$ cat src/rtl/seq_multiplier_core.sv
// Sequential add-shift multiplier: WIDTH x WIDTH -> 2*WIDTH product held in {A,B},
// with X as sign extension (signed mode) or carry (unsigned mode).
module seq_multiplier_core #(
    parameter int WIDTH = 8
) (
    input  logic               Clk,
    input  logic               Reset,
    input  logic               ClearA_LoadB,
    input  logic               Start,
    input  logic               Signed_Mode,
    input  logic [WIDTH-1:0]   Din,
    output logic [WIDTH-1:0]   A_out,
    output logic [WIDTH-1:0]   B_out,
    output logic               X_out,
    output logic [2*WIDTH-1:0] Product,
    output logic               Busy,
    output logic               Done
);

    localparam int CNT_W = $clog2(WIDTH);
    localparam logic [CNT_W-1:0] LAST_CNT = CNT_W'(WIDTH - 1);

    typedef enum logic [2:0] {
        ST_IDLE  = 3'd0,
        ST_CLR   = 3'd1,
        ST_ADD   = 3'd2,
        ST_SHIFT = 3'd3,
        ST_HOLD  = 3'd4
    } state_t;

    state_t           state_r;
    logic [WIDTH-1:0] a_r;
    logic [WIDTH-1:0] b_r;
    logic [WIDTH-1:0] s_r;
    logic             x_r;
    logic             mode_r;
    logic             busy_r;
    logic             done_r;
    logic [CNT_W-1:0] count_r;

    logic [WIDTH:0]   sum_s;
    logic             sub_s;
    logic             fill_s;

    // Extend an operand to WIDTH+1 bits: sign-extend when sgn is set, zero-extend otherwise.
    function automatic logic [WIDTH:0] ext_op(input logic [WIDTH-1:0] v, input logic sgn);
        return {sgn & v[WIDTH-1], v};
    endfunction

    // Partial-product adder; the MSB of a signed multiplier carries negative weight.
    always_comb begin
        sub_s  = 1'b0;
        sum_s  = {(WIDTH+1){1'b0}};
        fill_s = 1'b0;
        sub_s  = mode_r & (count_r == LAST_CNT);
        if (sub_s) begin
            sum_s = ext_op(a_r, mode_r) - ext_op(s_r, mode_r);
        end else begin
            sum_s = ext_op(a_r, mode_r) + ext_op(s_r, mode_r);
        end
        if (mode_r) begin
            fill_s = x_r;
        end else begin
            fill_s = 1'b0;
        end
    end

    // Control FSM and datapath registers; status flags are registered with the state.
    always_ff @(posedge Clk) begin
        if (Reset) begin
            state_r <= ST_IDLE;
            a_r     <= {WIDTH{1'b0}};
            b_r     <= {WIDTH{1'b0}};
            s_r     <= {WIDTH{1'b0}};
            x_r     <= 1'b0;
            mode_r  <= 1'b0;
            count_r <= {CNT_W{1'b0}};
            busy_r  <= 1'b0;
            done_r  <= 1'b0;
        end else begin
            case (state_r)
                ST_IDLE: begin
                    // Load takes precedence; a held Start is acted on once the load is released.
                    if (ClearA_LoadB) begin
                        a_r <= {WIDTH{1'b0}};
                        x_r <= 1'b0;
                        b_r <= Din;
                    end else if (Start) begin
                        state_r <= ST_CLR;
                        busy_r  <= 1'b1;
                        done_r  <= 1'b0;
                    end else begin
                        state_r <= ST_IDLE;
                    end
                end
                ST_CLR: begin
                    a_r     <= {WIDTH{1'b0}};
                    x_r     <= 1'b0;
                    s_r     <= Din;
                    mode_r  <= Signed_Mode;
                    count_r <= {CNT_W{1'b0}};
                    state_r <= ST_ADD;
                end
                ST_ADD: begin
                    if (b_r[0]) begin
                        {x_r, a_r} <= sum_s;
                    end else begin
                        a_r <= a_r;
                        x_r <= x_r;
                    end
                    state_r <= ST_SHIFT;
                end
                ST_SHIFT: begin
                    {x_r, a_r, b_r} <= {fill_s, x_r, a_r, b_r[WIDTH-1:1]};
                    count_r         <= count_r + CNT_W'(1);
                    if (count_r == LAST_CNT) begin
                        state_r <= ST_HOLD;
                        busy_r  <= 1'b0;
                        done_r  <= 1'b1;
                    end else begin
                        state_r <= ST_ADD;
                    end
                end
                ST_HOLD: begin
                    // Leaving HOLD needs Start low, so a held Start never retriggers.
                    if (ClearA_LoadB) begin
                        a_r <= {WIDTH{1'b0}};
                        x_r <= 1'b0;
                        b_r <= Din;
                    end else if (!Start) begin
                        state_r <= ST_IDLE;
                        done_r  <= 1'b0;
                    end else begin
                        state_r <= ST_HOLD;
                    end
                end
                default: begin
                    state_r <= ST_IDLE;
                    busy_r  <= 1'b0;
                    done_r  <= 1'b0;
                end
            endcase
        end
    end

    assign A_out   = a_r;
    assign B_out   = b_r;
    assign X_out   = x_r;
    assign Product = {a_r, b_r};
    assign Busy    = busy_r;
    assign Done    = done_r;

endmodule

$ cat config.mk
export PLATFORM = ihp-sg13g2
export DESIGN_NAME = seq_multiplier_core
export DESIGN_NICKNAME = d
export VERILOG_FILES = /design/src/rtl/seq_multiplier_core.sv
export SDC_FILE = /design/constraint.sdc
export NUM_CORES = 1
export LEC_CHECK = 0
export ABC_CLOCK_PERIOD_IN_PS = 2280
export BUFFER_PORTS_ARGS = -buffer_cell sg13g2_buf_4
export CORE_MARGIN = 24
export CORE_UTILIZATION = 50
export CTS_CLUSTER_DIAMETER = 200
export CTS_CLUSTER_SIZE = 4
export DETAILED_ROUTE_END_ITERATION = 8
export MAX_ROUTING_LAYER = Metal4
export PLACE_DENSITY = 0.83
export SLEW_MARGIN = 20
export SYNTH_ARGS = -nofsm -noshare
export SYNTH_HDL_FRONTEND = slang
export SYNTH_SLANG_ARGS = --single-unit
$ cat constraint.sdc
create_clock -name Clk -period 2.28 [get_ports Clk]
set_clock_uncertainty 0.1 [all_clocks]
set_input_delay 0 -clock Clk [delete_from_list [all_inputs] [get_ports Clk]]
set_output_delay 0 -clock Clk [all_outputs]
set_load 0.02 [all_outputs]
**Word level (Yosys, flattened, before mapping)**

Index checks and enable logic that the tools add are counted.

- Add/sub/neg operators: 3
- Equality and inequality tests: 13
- Multiplexer cells: 27
- Bitwise logic cells: 5
- Reduce and logical (&&, ||, !) cells: 13

Operators by type and width:

| cell | count |
|---|---|
| $pmux W8 S4 | 1 |
| $mux W8 | 3 |
| $pmux W8 S2 | 1 |
| $pmux W3 S5 | 1 |
| $ne A2 B2 Y1 const B | 7 |
| $mux W1 | 12 |
| $mux W3 | 4 |
| $add A9 B9 Y9 | 1 |
| $mux W9 | 1 |
| $sub A9 B9 Y9 | 1 |
| $pmux W1 S4 | 2 |
| $reduce_and A4 Y1 | 2 |
| $eq A3 B2 Y1 const B | 2 |
| $eq A3 B3 Y1 const B | 2 |
| $pmux W3 S2 | 1 |
| $reduce_and A6 Y1 | 1 |
| $reduce_and A2 Y1 | 2 |
| $reduce_bool A2 Y1 | 2 |
| $reduce_bool A4 Y1 | 1 |
| $reduce_or A2 Y1 | 2 |
| $add A3 B1 Y3 const B | 1 |
| $and A1 B1 Y1 | 3 |
| $eq A3 B1 Y1 const B | 1 |
| $logic_not A3 Y1 | 1 |
| 5 further kinds | 6 |

- Register bits after elaboration: 34
- Input bits: 13
- Output and inout port bits: 35

**Depth between registers and ports, before layout**

Gate-level depths: netlist (run 1).

- Depth in word-level cells: 5
- Gate-level depth with buffers: 12

**Least setup slack after synthesis (run 1)**

OpenSTA, ideal clock, no wires.

- Path kind: reg2reg
- From: register count_r[1]
- To: register a_r[4] (netlist: A_out[4])
- Setup time: 125 ps
- Arrival: 1589 ps
- Required time: 2055 ps
- Slack: 466 ps
- Cell stages (with the launch flop): 11
- Path buffers: 1
- Period minus slack after synthesis: 1814 ps
- Cell sequence: dfrbpq_1 -> and4_1 -> buf_8 -> xnor2_1 -> nand4_1 -> a221oi_1 -> a21oi_1 -> a221oi_1 -> xnor2_1 -> a221oi_1 -> nor3_2

- Word-level cells in the longest chain between the ends: 5

RTL lines:

| what | line | RTL |
|---|---|---|
| start, declared | 39 | `logic [CNT_W-1:0] count_r;` |
| start signal, assigned | 77 | `count_r <= {CNT_W{1'b0}};` |
| start signal, assigned | 101 | `count_r <= {CNT_W{1'b0}};` |
| start signal, assigned | 115 | `count_r <= count_r + CNT_W'(1);` |
| $eq A3 B3 Y1 | 55 | `sub_s = mode_r & (count_r == LAST_CNT);` |
| $and A1 B1 Y1 | 55 |  |
| $mux W9 | 56 | `if (sub_s) begin` |
| $mux W8 | 105 | `if (b_r[0]) begin` |
| $pmux W8 S4 | 81 | `case (state_r)` |
| end signal, assigned | 85 | `a_r <= {WIDTH{1'b0}};` |
| end signal, assigned | 106 | `{x_r, a_r} <= sum_s;` |
| end signal, assigned | 108 | `a_r <= a_r;` |
| end, declared | 32 | `logic [WIDTH-1:0] a_r;` |

No other way between the ends. The select of a mux whose other input is x is not followed.
A chain may end at the register's enable or synchronous reset.

**Worst setup path after layout (run 1)**

Same ends and word-level chain as after synthesis.

==> results of run 1 <==
-- layout make-up --
| type | instances | area [sq um] |
|---|---|---|
| fillers | 435 | 2830 |
| multi-input cells | 263 | 2630 |
| flip-flops and latches | 34 | 1670 |
| repair buffers | 95 | 1160 |
| tie cells | 34 | 247 |
| clock buffers | 9 | 131 |
| inverters | 12 | 65.3 |
| clock inverters | 6 | 32.7 |
-- repair_timing --
item	4_1_cts	5_1_grt
setup buffers	0	1
endpoints found under the setup margin	0	1
endpoints found under the hold margin	26	0
hold buffers	13	0
-- logic make-up after synthesis --
family          share of synthesized area (%)
simple gates                             30.3
compound gates                           17.9
buf+inv                                  8.39
flops                                    35.5
xor+xnor                                 6.19
mux                                      1.55
other cells                             0.155
-- Yosys cell counts, types with 5 or more instances --
cell type and count:
xnor2_1 16, a221oi_1 18, buf_1 35, and3_1 5, a22oi_1 11, dfrbpq_1 34, nand2b_1 7, nand3_1 15
nand2_1 35, nor2b_1 9, nand4_1 6, nor3_1 26, and2_1 13, nor2_1 31, o21ai_1 15, inv_1 12
a21oi_1 30
-- routing by layer --
layer / up-vias / GRT usage [%] / wire, um / share of wire (%)
Metal4: 0 / 0.515 / 591 / 5.7
Metal3: 111 / 10.3 / 4480 / 43
Metal2: 1220 / 18.0 / 5320 / 51
Metal1: 1414 / - / - / -
Metal5: - / - / 0 / 0
-- worst min-delay path: stages (launching register included) --
cell and delay [ps]:
dfrbpq_1 180, nand2_1 30, a21oi_1 50
-- sequential cells by signal (all words and copies together) (netlist names) --
register,flops
X_out,1
B_out,8
Busy,1
mode_r,1
state_r,3
count_r,3
s_r,8
A_out,8
Done,1
-- metrics by stage --
stage	hold WS [ps]	instance area [sq um]	worst slack (ps)	util [%]
2_1_floorplan	5.76	4930	466	-
3_3_place_gp	59.6	5530	291	63.2
3_5_place_dp	65.4	5530	175	63.2
4_1_cts	196	5910	170	67.5
5_1_grt	193	5920	2.81	67.7
6_report	196	5920	164	67.7
-- final timing paths --
path | start | to | cells after the start
worst min-delay path | s_r[4]$_SDFFE_PP0P_ | s_r[4]$_SDFFE_PP0P_ | 2
worst min register to register | s_r[4]$_SDFFE_PP0P_ | s_r[4]$_SDFFE_PP0P_ | 2
worst max register to register | count_r[1]$_SDFFE_PP0P_ | A_out[4]$_SDFFE_PP0P_ | 10
worst max-delay path | count_r[1]$_SDFFE_PP0P_ | A_out[4]$_SDFFE_PP0P_ | 10
-- power by group through the flow --
stage / registers (W) / logic (W) / clock network [W]
2_1_floorplan: 0.000892 / 0.000219 / 0
3_3_place_gp: 0.000886 / 0.000327 / 0
3_5_place_dp: 0.000889 / 0.000336 / 0
4_1_cts: 0.000879 / 0.000352 / 0.000314
5_1_grt: 0.000882 / 0.000391 / 0.000345
6_report: 0.000879 / 0.000353 / 0.000308
==> flow_summary.json, run 1 <==
{
  "avgSynthCellArea_sq_um": 13.4,
  "yosys_register_bits": 34,
  "hold_path_class": "register to register",
  "wl_um": 10400,
  "layout_commonest_cell": "buf_4",
  "critPathArrivalTime_ps": 2130,
  "ant_nets": 0,
  "fp.dieH_um": 145,
  "yosysSeqAreaShare_pct": 35.5,
  "routedWlPerCell_um": 22.9,
  "crit_chain": "and4_1, buf_1, nand3_1, and3_1, a221oi_1, a21oi_1, a221oi_1, xnor2_1, a221oi_1, nor3_2",
  "netlist_instances": 351,
  "core_area_sq_um": 8750,
  "cp_num_buf_inv": 1,
  "drive_gt1_share_pct": 13.0,
  "relSlewSlack_pct": 84.7,
  "die-width_um": 145,
  "grt.total_usage_pct": 9.65,
  "yosys-top-cells-area": "dfrbpq_1 36%, a21oi_1 5.8%, a221oi_1 5.6%",
  "numClockSinks": 34,
  "slowest_stage": "a221oi_1",
  "power_w": 0.00154,
  "num_rows": 24,
  "crit_required_ps": 2290,
  "fin_crit_sh_pct": 92.8,
  "worstMarginPinSlew_ps": 383,
  "yosys.area.top_type": "dfrbpq_1",
  "antenna_found_initial": 0,
  "max-cap-violations": 0,
  "clk_path_buf_depth": 2,
  "clkPwrFrac_pct": 20.0,
  "numCtsBuffers": 9,
  "design.die.area_sq_um": 21000,
  "fmax_ghz": 0.473,
  "drv_fanout": 0,
  "portBuffers": 47,
  "drcViolationCount": 0,
  "cts-root-buf": "buf_4",
  "path_clk_slew_ps": 40,
  "netlist_area_sq_um": 4690,
  "path_max_fanout": 8,
  "ir_drop_v": 0.00340,
  "finalMaxSlewViolations": 0,
  "finalNonFillerCells": 453,
  "avgViaCountPerCell": 6.06,
  "layout_common_cells": "57 x buf_4, 35 x nand2_1, 34 x dfrbpq_1, 34 x tiehi, 34 x buf_1",
  "grt_setup_unrepaired": "no",
  "p_leak_nw": 213,
  "grt-ovfl-total": 0,
  "worstSetupStartpointType": "register",
  "vias": 2745,
  "grt_pass1_wl_um": 17000,
  "tapCellCount": 0,
  "path_common_cell": "a221oi_1",
  "max_stage_delay_ps": 340,
  "fin_crit_ps": 2120,
  "hold_violations": 0,
  "p_seq_share_pct": 57.1,
  "nNetsFinal": 462,
  "clk_latency_ps": 230,
  "swShare_pct": 24.2,
  "endpoint_kind": "register",
  "criticalPathCategory": "register to register",
  "initial_core_util_pct": 53.6,
  "switching_power_w": 0.000373,
  "area_growth_pct": 26.2,
  "combPwrFrac_pct": 22.9,
  "io_pins": 48,
  "power.internal_w": 0.00117,
  "gp_congestion": 0.673,
  "timing.setup.tns_ps": 0,
  "outcome": "finished clean",
  "yosysWarnings": 1,
  "drt_first_pass_iters": 4,
  "r2r_setup_slack_ps": 160,
  "critPathTopFamily": "compound AO/OA/AOI/OAI gates",
  "cts_tree": "built",
  "grt_pass1_vias": 2737,
  "synth.top_cell.area_share_pct": 35.5,
  "yosys.cell_types.count": 31,
  "diodes": 0,
  "dpl.cell_count": 424,
  "grt_max_degree": 9,
  "hpwl_um": 8020,
  "synth-main-ff-cell": "dfrbpq_1",
  "drtIter0Drc": 287,
  "cts_max_level": 3,
  "power.density_nw_per_um2": 260,
  "final-setup-viol-count": 0,
  "ctsResizeCount": 0
}
Power figures use the tool's default switching activity.
==> run 2, diff against run 1 <==
Settings changed: CORE_UTILIZATION 50 to 58, PLACE_DENSITY 0.83 to 0.93.
==> run 2 against run 1 <==
Effect of this change:
- clock power is essentially flat
- via count rose by 4.5%
- worst hold slack improved by 9.8 ps
- non-clock buffer count is 6 higher
- first-iteration DRC count decreased by 11%
- die area is 9.3% lower
- fmax increased by 2.4%
- critical path type unchanged
- largest cell class unchanged
- largest power group unchanged
==> flow_summary.json, run 2 (same netlist as run 1, synthesis figures left out) <==
{
  "p_seq_share_pct": 56.7,
  "critPathArrivalTime_ps": 2060,
  "finalMaxSlewViolations": 0,
  "power.density_nw_per_um2": 259,
  "power.internal_w": 0.00117,
  "core_area_sq_um": 7800,
  "combPwrFrac_pct": 23.4,
  "critPathTopFamily": "compound AO/OA/AOI/OAI gates",
  "ant_nets": 0,
  "slowest_stage": "and4_1",
  "grt_pass1_vias": 2759,
  "numCtsBuffers": 9,
  "relSlewSlack_pct": 83.5,
  "drive_gt1_share_pct": 13.3,
  "layout_common_cells": "56 x buf_4, 37 x buf_1, 35 x nand2_1",
  "path_clk_slew_ps": 40,
  "drtIter0Drc": 256,
  "holdWs_ps": 206,
  "fin_crit_ps": 2070,
  "gp_congestion": 0.646,
  "diodes": 0,
  "clkPwrFrac_pct": 19.9,
  "grt.total_usage_pct": 10.6,
  "clk_latency_ps": 230,
  "crit_chain": "and4_1, buf_1, nor4_1, nor4_1, o21ai_1, o21ai_1, a21oi_1, a21oi_1, xnor2_1, nand2_1, a221oi_1",
  "die-width_um": 138,
  "p_leak_nw": 150,
  "tapCellCount": 0,
  "max-cap-violations": 0,
  "ir_drop_v": 0.00273,
  "drcViolationCount": 0,
  "fmax_ghz": 0.484,
  "hpwl_um": 8330,
  "cts_tree": "built",
  "io_pins": 48,
  "cp_num_buf_inv": 1,
  "area_growth_pct": 27.3,
  "ctsResizeCount": 0,
  "worstSetupStartpointType": "register",
  "nNetsFinal": 468,
  "drv_fanout": 0,
  "fin_crit_sh_pct": 90.7,
  "grt_max_degree": 9,
  "fin_util_pct": 76.5,
  "final-setup-viol-count": 0,
  "initial_core_util_pct": 60.1,
  "worstMarginPinSlew_ps": 412,
  "vias": 2868,
  "cts-root-buf": "buf_4",
  "wl_um": 10700,
  "design.die.area_sq_um": 19000,
  "fp.dieH_um": 138,
  "cts_max_level": 3,
  "numClockSinks": 34,
  "outcome": "finished clean",
  "grt-ovfl-total": 0,
  "max_stage_delay_ps": 270,
  "crit_required_ps": 2270,
  "layout_commonest_cell": "buf_4",
  "drt_first_pass_iters": 5,
  "hold_path_class": "register to register",
  "swShare_pct": 24.4,
  "path_max_fanout": 8,
  "timing.setup.tns_ps": 0,
  "grt_setup_unrepaired": "no",
  "nFillCells": 368,
  "num_rows": 23,
  "hold_violations": 0,
  "endpoint_kind": "register",
  "clk_path_buf_depth": 2,
  "avgViaCountPerCell": 6.25,
  "routedWlPerCell_um": 23.3,
  "criticalPathCategory": "register to register",
  "grt_pass1_wl_um": 17200,
  "portBuffers": 47,
  "switching_power_w": 0.000379,
  "antenna_found_initial": 0
}
run 2: power groups by stage:
stage | registers, W | logic [W] | clock network, W
final | 0.000879 | 0.000363 | 0.000309
after global routing | 0.000881 | 0.000394 | 0.000346
after global placement | 0.000887 | 0.000326 | 0
after detailed placement | 0.000889 | 0.000342 | 0
after floorplan | 0.000892 | 0.000219 | 0
after CTS | 0.000879 | 0.000358 | 0.000315
run 2: tightest hold or removal path: cells and delay by family (launching register included):
kind	cells	cell delay (ps)
flops	1	180
compound gates	1	50
simple gates	1	40
run 2: routing by layer:
metal | routed length (um) | GRT usage (%) | vias to the layer above
Metal1 | - | - | 1428
Metal4 | 690 | 0.120 | 0
Metal5 | 0 | - | -
Metal2 | 5580 | 20.7 | 1277
Metal3 | 4410 | 11.0 | 163
run 2: metrics by stage:
step / total power (W) / worst slack [ps] / area, sq um / instances
5_1_grt: 0.00162 / 47.4 / 5970 / 459
6_report: 0.00155 / 213 / 5970 / 459
2_1_floorplan: 0.00111 / 466 / 4930 / 384
3_3_place_gp: 0.00121 / 305 / 5560 / 428
3_5_place_dp: 0.00123 / 163 / 5560 / 428
4_1_cts: 0.00155 / 155 / 5960 / 457
run 2: cell type report:
type                            instances  area, sq um  share of cell area, %
Clock buffer                            9          131                   2.19
Clock inverter                          6         32.7                  0.547
Multi-Input combinational cell        263         2630                   44.0
Timing Repair Buffer                  101         1210                   20.2
Sequential cell                        34         1670                   27.9
Tie cell                               34          247                   4.13
Inverter                               12         65.3                   1.09
run 2: path summary, 6_finish.rpt:
check | start | to | slack [ps] | cells past startpoint
worst max-delay path | count_r[1]$_SDFFE_PP0P_ | A_out[6]$_SDFFE_PP0P_ | 210 | 11
worst min-delay path | s_r[7]$_SDFFE_PP0P_ | s_r[7]$_SDFFE_PP0P_ | 210 | 2
worst max register to register | count_r[1]$_SDFFE_PP0P_ | A_out[6]$_SDFFE_PP0P_ | 210 | 11
worst min register to register | s_r[7]$_SDFFE_PP0P_ | s_r[7]$_SDFFE_PP0P_ | 210 | 2
run 2: timing repair:
action,CTS,global route
endpoints found under the setup margin,0,2
hold endpoints to repair,25,0
setup buffers,0,2
hold buffers,14,0
==> run 3, diff against run 2 <==
Settings changed: PLACE_DENSITY 0.93 to 0.82, REMOVE_ABC_BUFFERS from default to 1.
==> run 3 against run 2 <==
Effect of this change:
- via count down 2.6%
- worst setup slack worse by 5.2 ps
- first-iteration DRC count fell by 6.6%
- global-route usage decreased by 0.33 points
- power decreased by 1.1%
- design area down 0.97%
- die area did not move
- combinational power decreased by 3%
- critical path depth is the same
- routed wire length decreased by 5.7%
- fmax is 0.25% lower
- sequential share of layout area increased by 0.27 points
- largest cell class unchanged
- highest routed layer unchanged
==> flow_summary.json, run 3 (same netlist as run 1, synthesis figures left out) <==
{
  "outcome": "finished clean",
  "postCtsSetupBuffers": 0,
  "drcViolationCount": 0,
  "max-cap-violations": 0,
  "fmax_ghz": 0.483,
  "wl_um": 10100,
  "nFillCells": 378,
  "hold_path_class": "register to register",
  "timing.setup.tns_ps": 0,
  "dr_wl_metal4_um": 632,
  "wl_metal2_um": 5160,
  "slowest_stage": "and4_1",
  "cts_max_level": 3,
  "grt_setup_unrepaired": "no",
  "drt_first_pass_iters": 4,
  "cts-root-buf": "buf_4",
  "gp_congestion": 0.636,
  "cts_tree": "built",
  "numClockSinks": 34,
  "fin_crit_sh_pct": 90.9,
  "area_growth_pct": 26.1,
  "drv_fanout": 0,
  "finalNonFillerCells": 453,
  "tapCellCount": 0,
  "path_max_fanout": 8,
  "grt_pass1_wl_um": 16500,
  "numCtsBuffers": 9,
  "dpl.cell_count": 425,
  "wl_metal3_um": 4280,
  "vias": 2793,
  "nNetsFinal": 462,
  "worstMarginPinSlew_ps": 348,
  "die-width_um": 138,
  "avgViaCountPerCell": 6.17,
  "critPathArrivalTime_ps": 2050,
  "num_rows": 23,
  "relSlewSlack_pct": 86.1,
  "path_clk_slew_ps": 40,
  "antenna_found_initial": 0,
  "ant_nets": 0,
  "drtIter0Drc": 239,
  "worstSetupStartpointType": "register",
  "p_leak_nw": 152,
  "io_pins": 48,
  "core_area_sq_um": 7800,
  "endpoint_kind": "register",
  "drive_gt1_share_pct": 12.8,
  "hold_violations": 0,
  "fp.dieH_um": 138,
  "crit_required_ps": 2260,
  "criticalPathCategory": "register to register",
  "final-setup-viol-count": 0,
  "diodes": 0,
  "grt_max_degree": 9,
  "clk_path_buf_depth": 2,
  "max_stage_delay_ps": 290,
  "layout_common_cells": "56 x buf_4, 35 x nand2_1, 35 x buf_1",
  "finalMaxSlewViolations": 0,
  "power.density_nw_per_um2": 259,
  "initial_core_util_pct": 60.1,
  "grt.total_usage_pct": 10.3,
  "fin_crit_ps": 2070,
  "design.die.area_sq_um": 19000,
  "grt-ovfl-total": 0,
  "grt_pass1_vias": 2675,
  "crit_chain": "and4_1, buf_1, nor4_1, nor4_1, o21ai_1, o21ai_1, a21oi_1, a21oi_1, xnor2_1, nand2_1, a221oi_1",
  "portBuffers": 47,
  "routedWlPerCell_um": 22.2,
  "ctsResizeCount": 0,
  "clk_latency_ps": 230,
  "ir_drop_v": 0.00246,
  "hpwl_um": 7830,
  "layout_commonest_cell": "buf_4"
}
==> run 3: cell count changes in the layout (fill, tap and decap cells not counted), sizes merged <==
cell and change:
dlygate4sd3 -1, buf -5
==> run 3: final timing paths <==
check,start,to,cells after the start,slack (ps)
min,s_r[4]$_SDFFE_PP0P_,s_r[4]$_SDFFE_PP0P_,2,200
min reg2reg,s_r[4]$_SDFFE_PP0P_,s_r[4]$_SDFFE_PP0P_,2,200
max reg2reg,count_r[1]$_SDFFE_PP0P_,A_out[6]$_SDFFE_PP0P_,11,210
max,count_r[1]$_SDFFE_PP0P_,A_out[6]$_SDFFE_PP0P_,11,210
==> run 3: final cells by class <==
class | instances | area [sq um] | area share (%)
multi-input cells | 263 | 2630 | 44.4
tie cells | 34 | 247 | 4.17
inverters | 12 | 65.3 | 1.10
clock buffers | 9 | 131 | 2.21
repair buffers | 95 | 1150 | 19.4
flip-flops and latches | 34 | 1670 | 28.2
clock inverters | 6 | 32.7 | 0.552
==> run 3: what timing repair did <==
action | in CTS | in global routing
hold buffers | 13 | 0
endpoints found under the hold margin | 22 | 0
setup endpoints to repair | 0 | 0
==> run 3: worst max-delay path, delay by kind of cell (launching register included) <==
family / cells / cell delay, ps
AOI/OAI and AO/OA: 5 / 660
and+or+nand+nor: 4 / 620
buffers and inverters: 1 / 200
DFF: 1 / 260
xor gates and xnor gates: 1 / 110
==> run 3: layer usage <==
metal / global-route usage, % / part of all wire (%)
Metal2: 19.2 / 51
Metal3: 11.4 / 43
Metal4: 0.0239 / 6.3
Metal5: - / 0
==> run 3: stage by stage <==
| step | utilization [%] | setup slack [ps] | hold slack, ps | instance area, sq um | total power, W |
|---|---|---|---|---|---|
| 2_1_floorplan | - | 228 | -47.3 | 4600 | 0.00109 |
| 4_1_cts | 75.8 | 245 | 194 | 5910 | 0.00154 |
| 6_report | 75.8 | 208 | 197 | 5910 | 0.00153 |
| 5_1_grt | 75.8 | 4.01 | 205 | 5910 | 0.00161 |
| 3_5_place_dp | 71.0 | 266 | 68.4 | 5540 | 0.00122 |
| 3_3_place_gp | 71.0 | 346 | 65.8 | 5540 | 0.00121 |
==> run 3: power breakdown <==
part	switching, W	internal, W
Combinational	0.000189	0.000164
Sequential	0.0000269	0.000852
Clock	0.000149	0.000152
Total	0.000364	0.00117
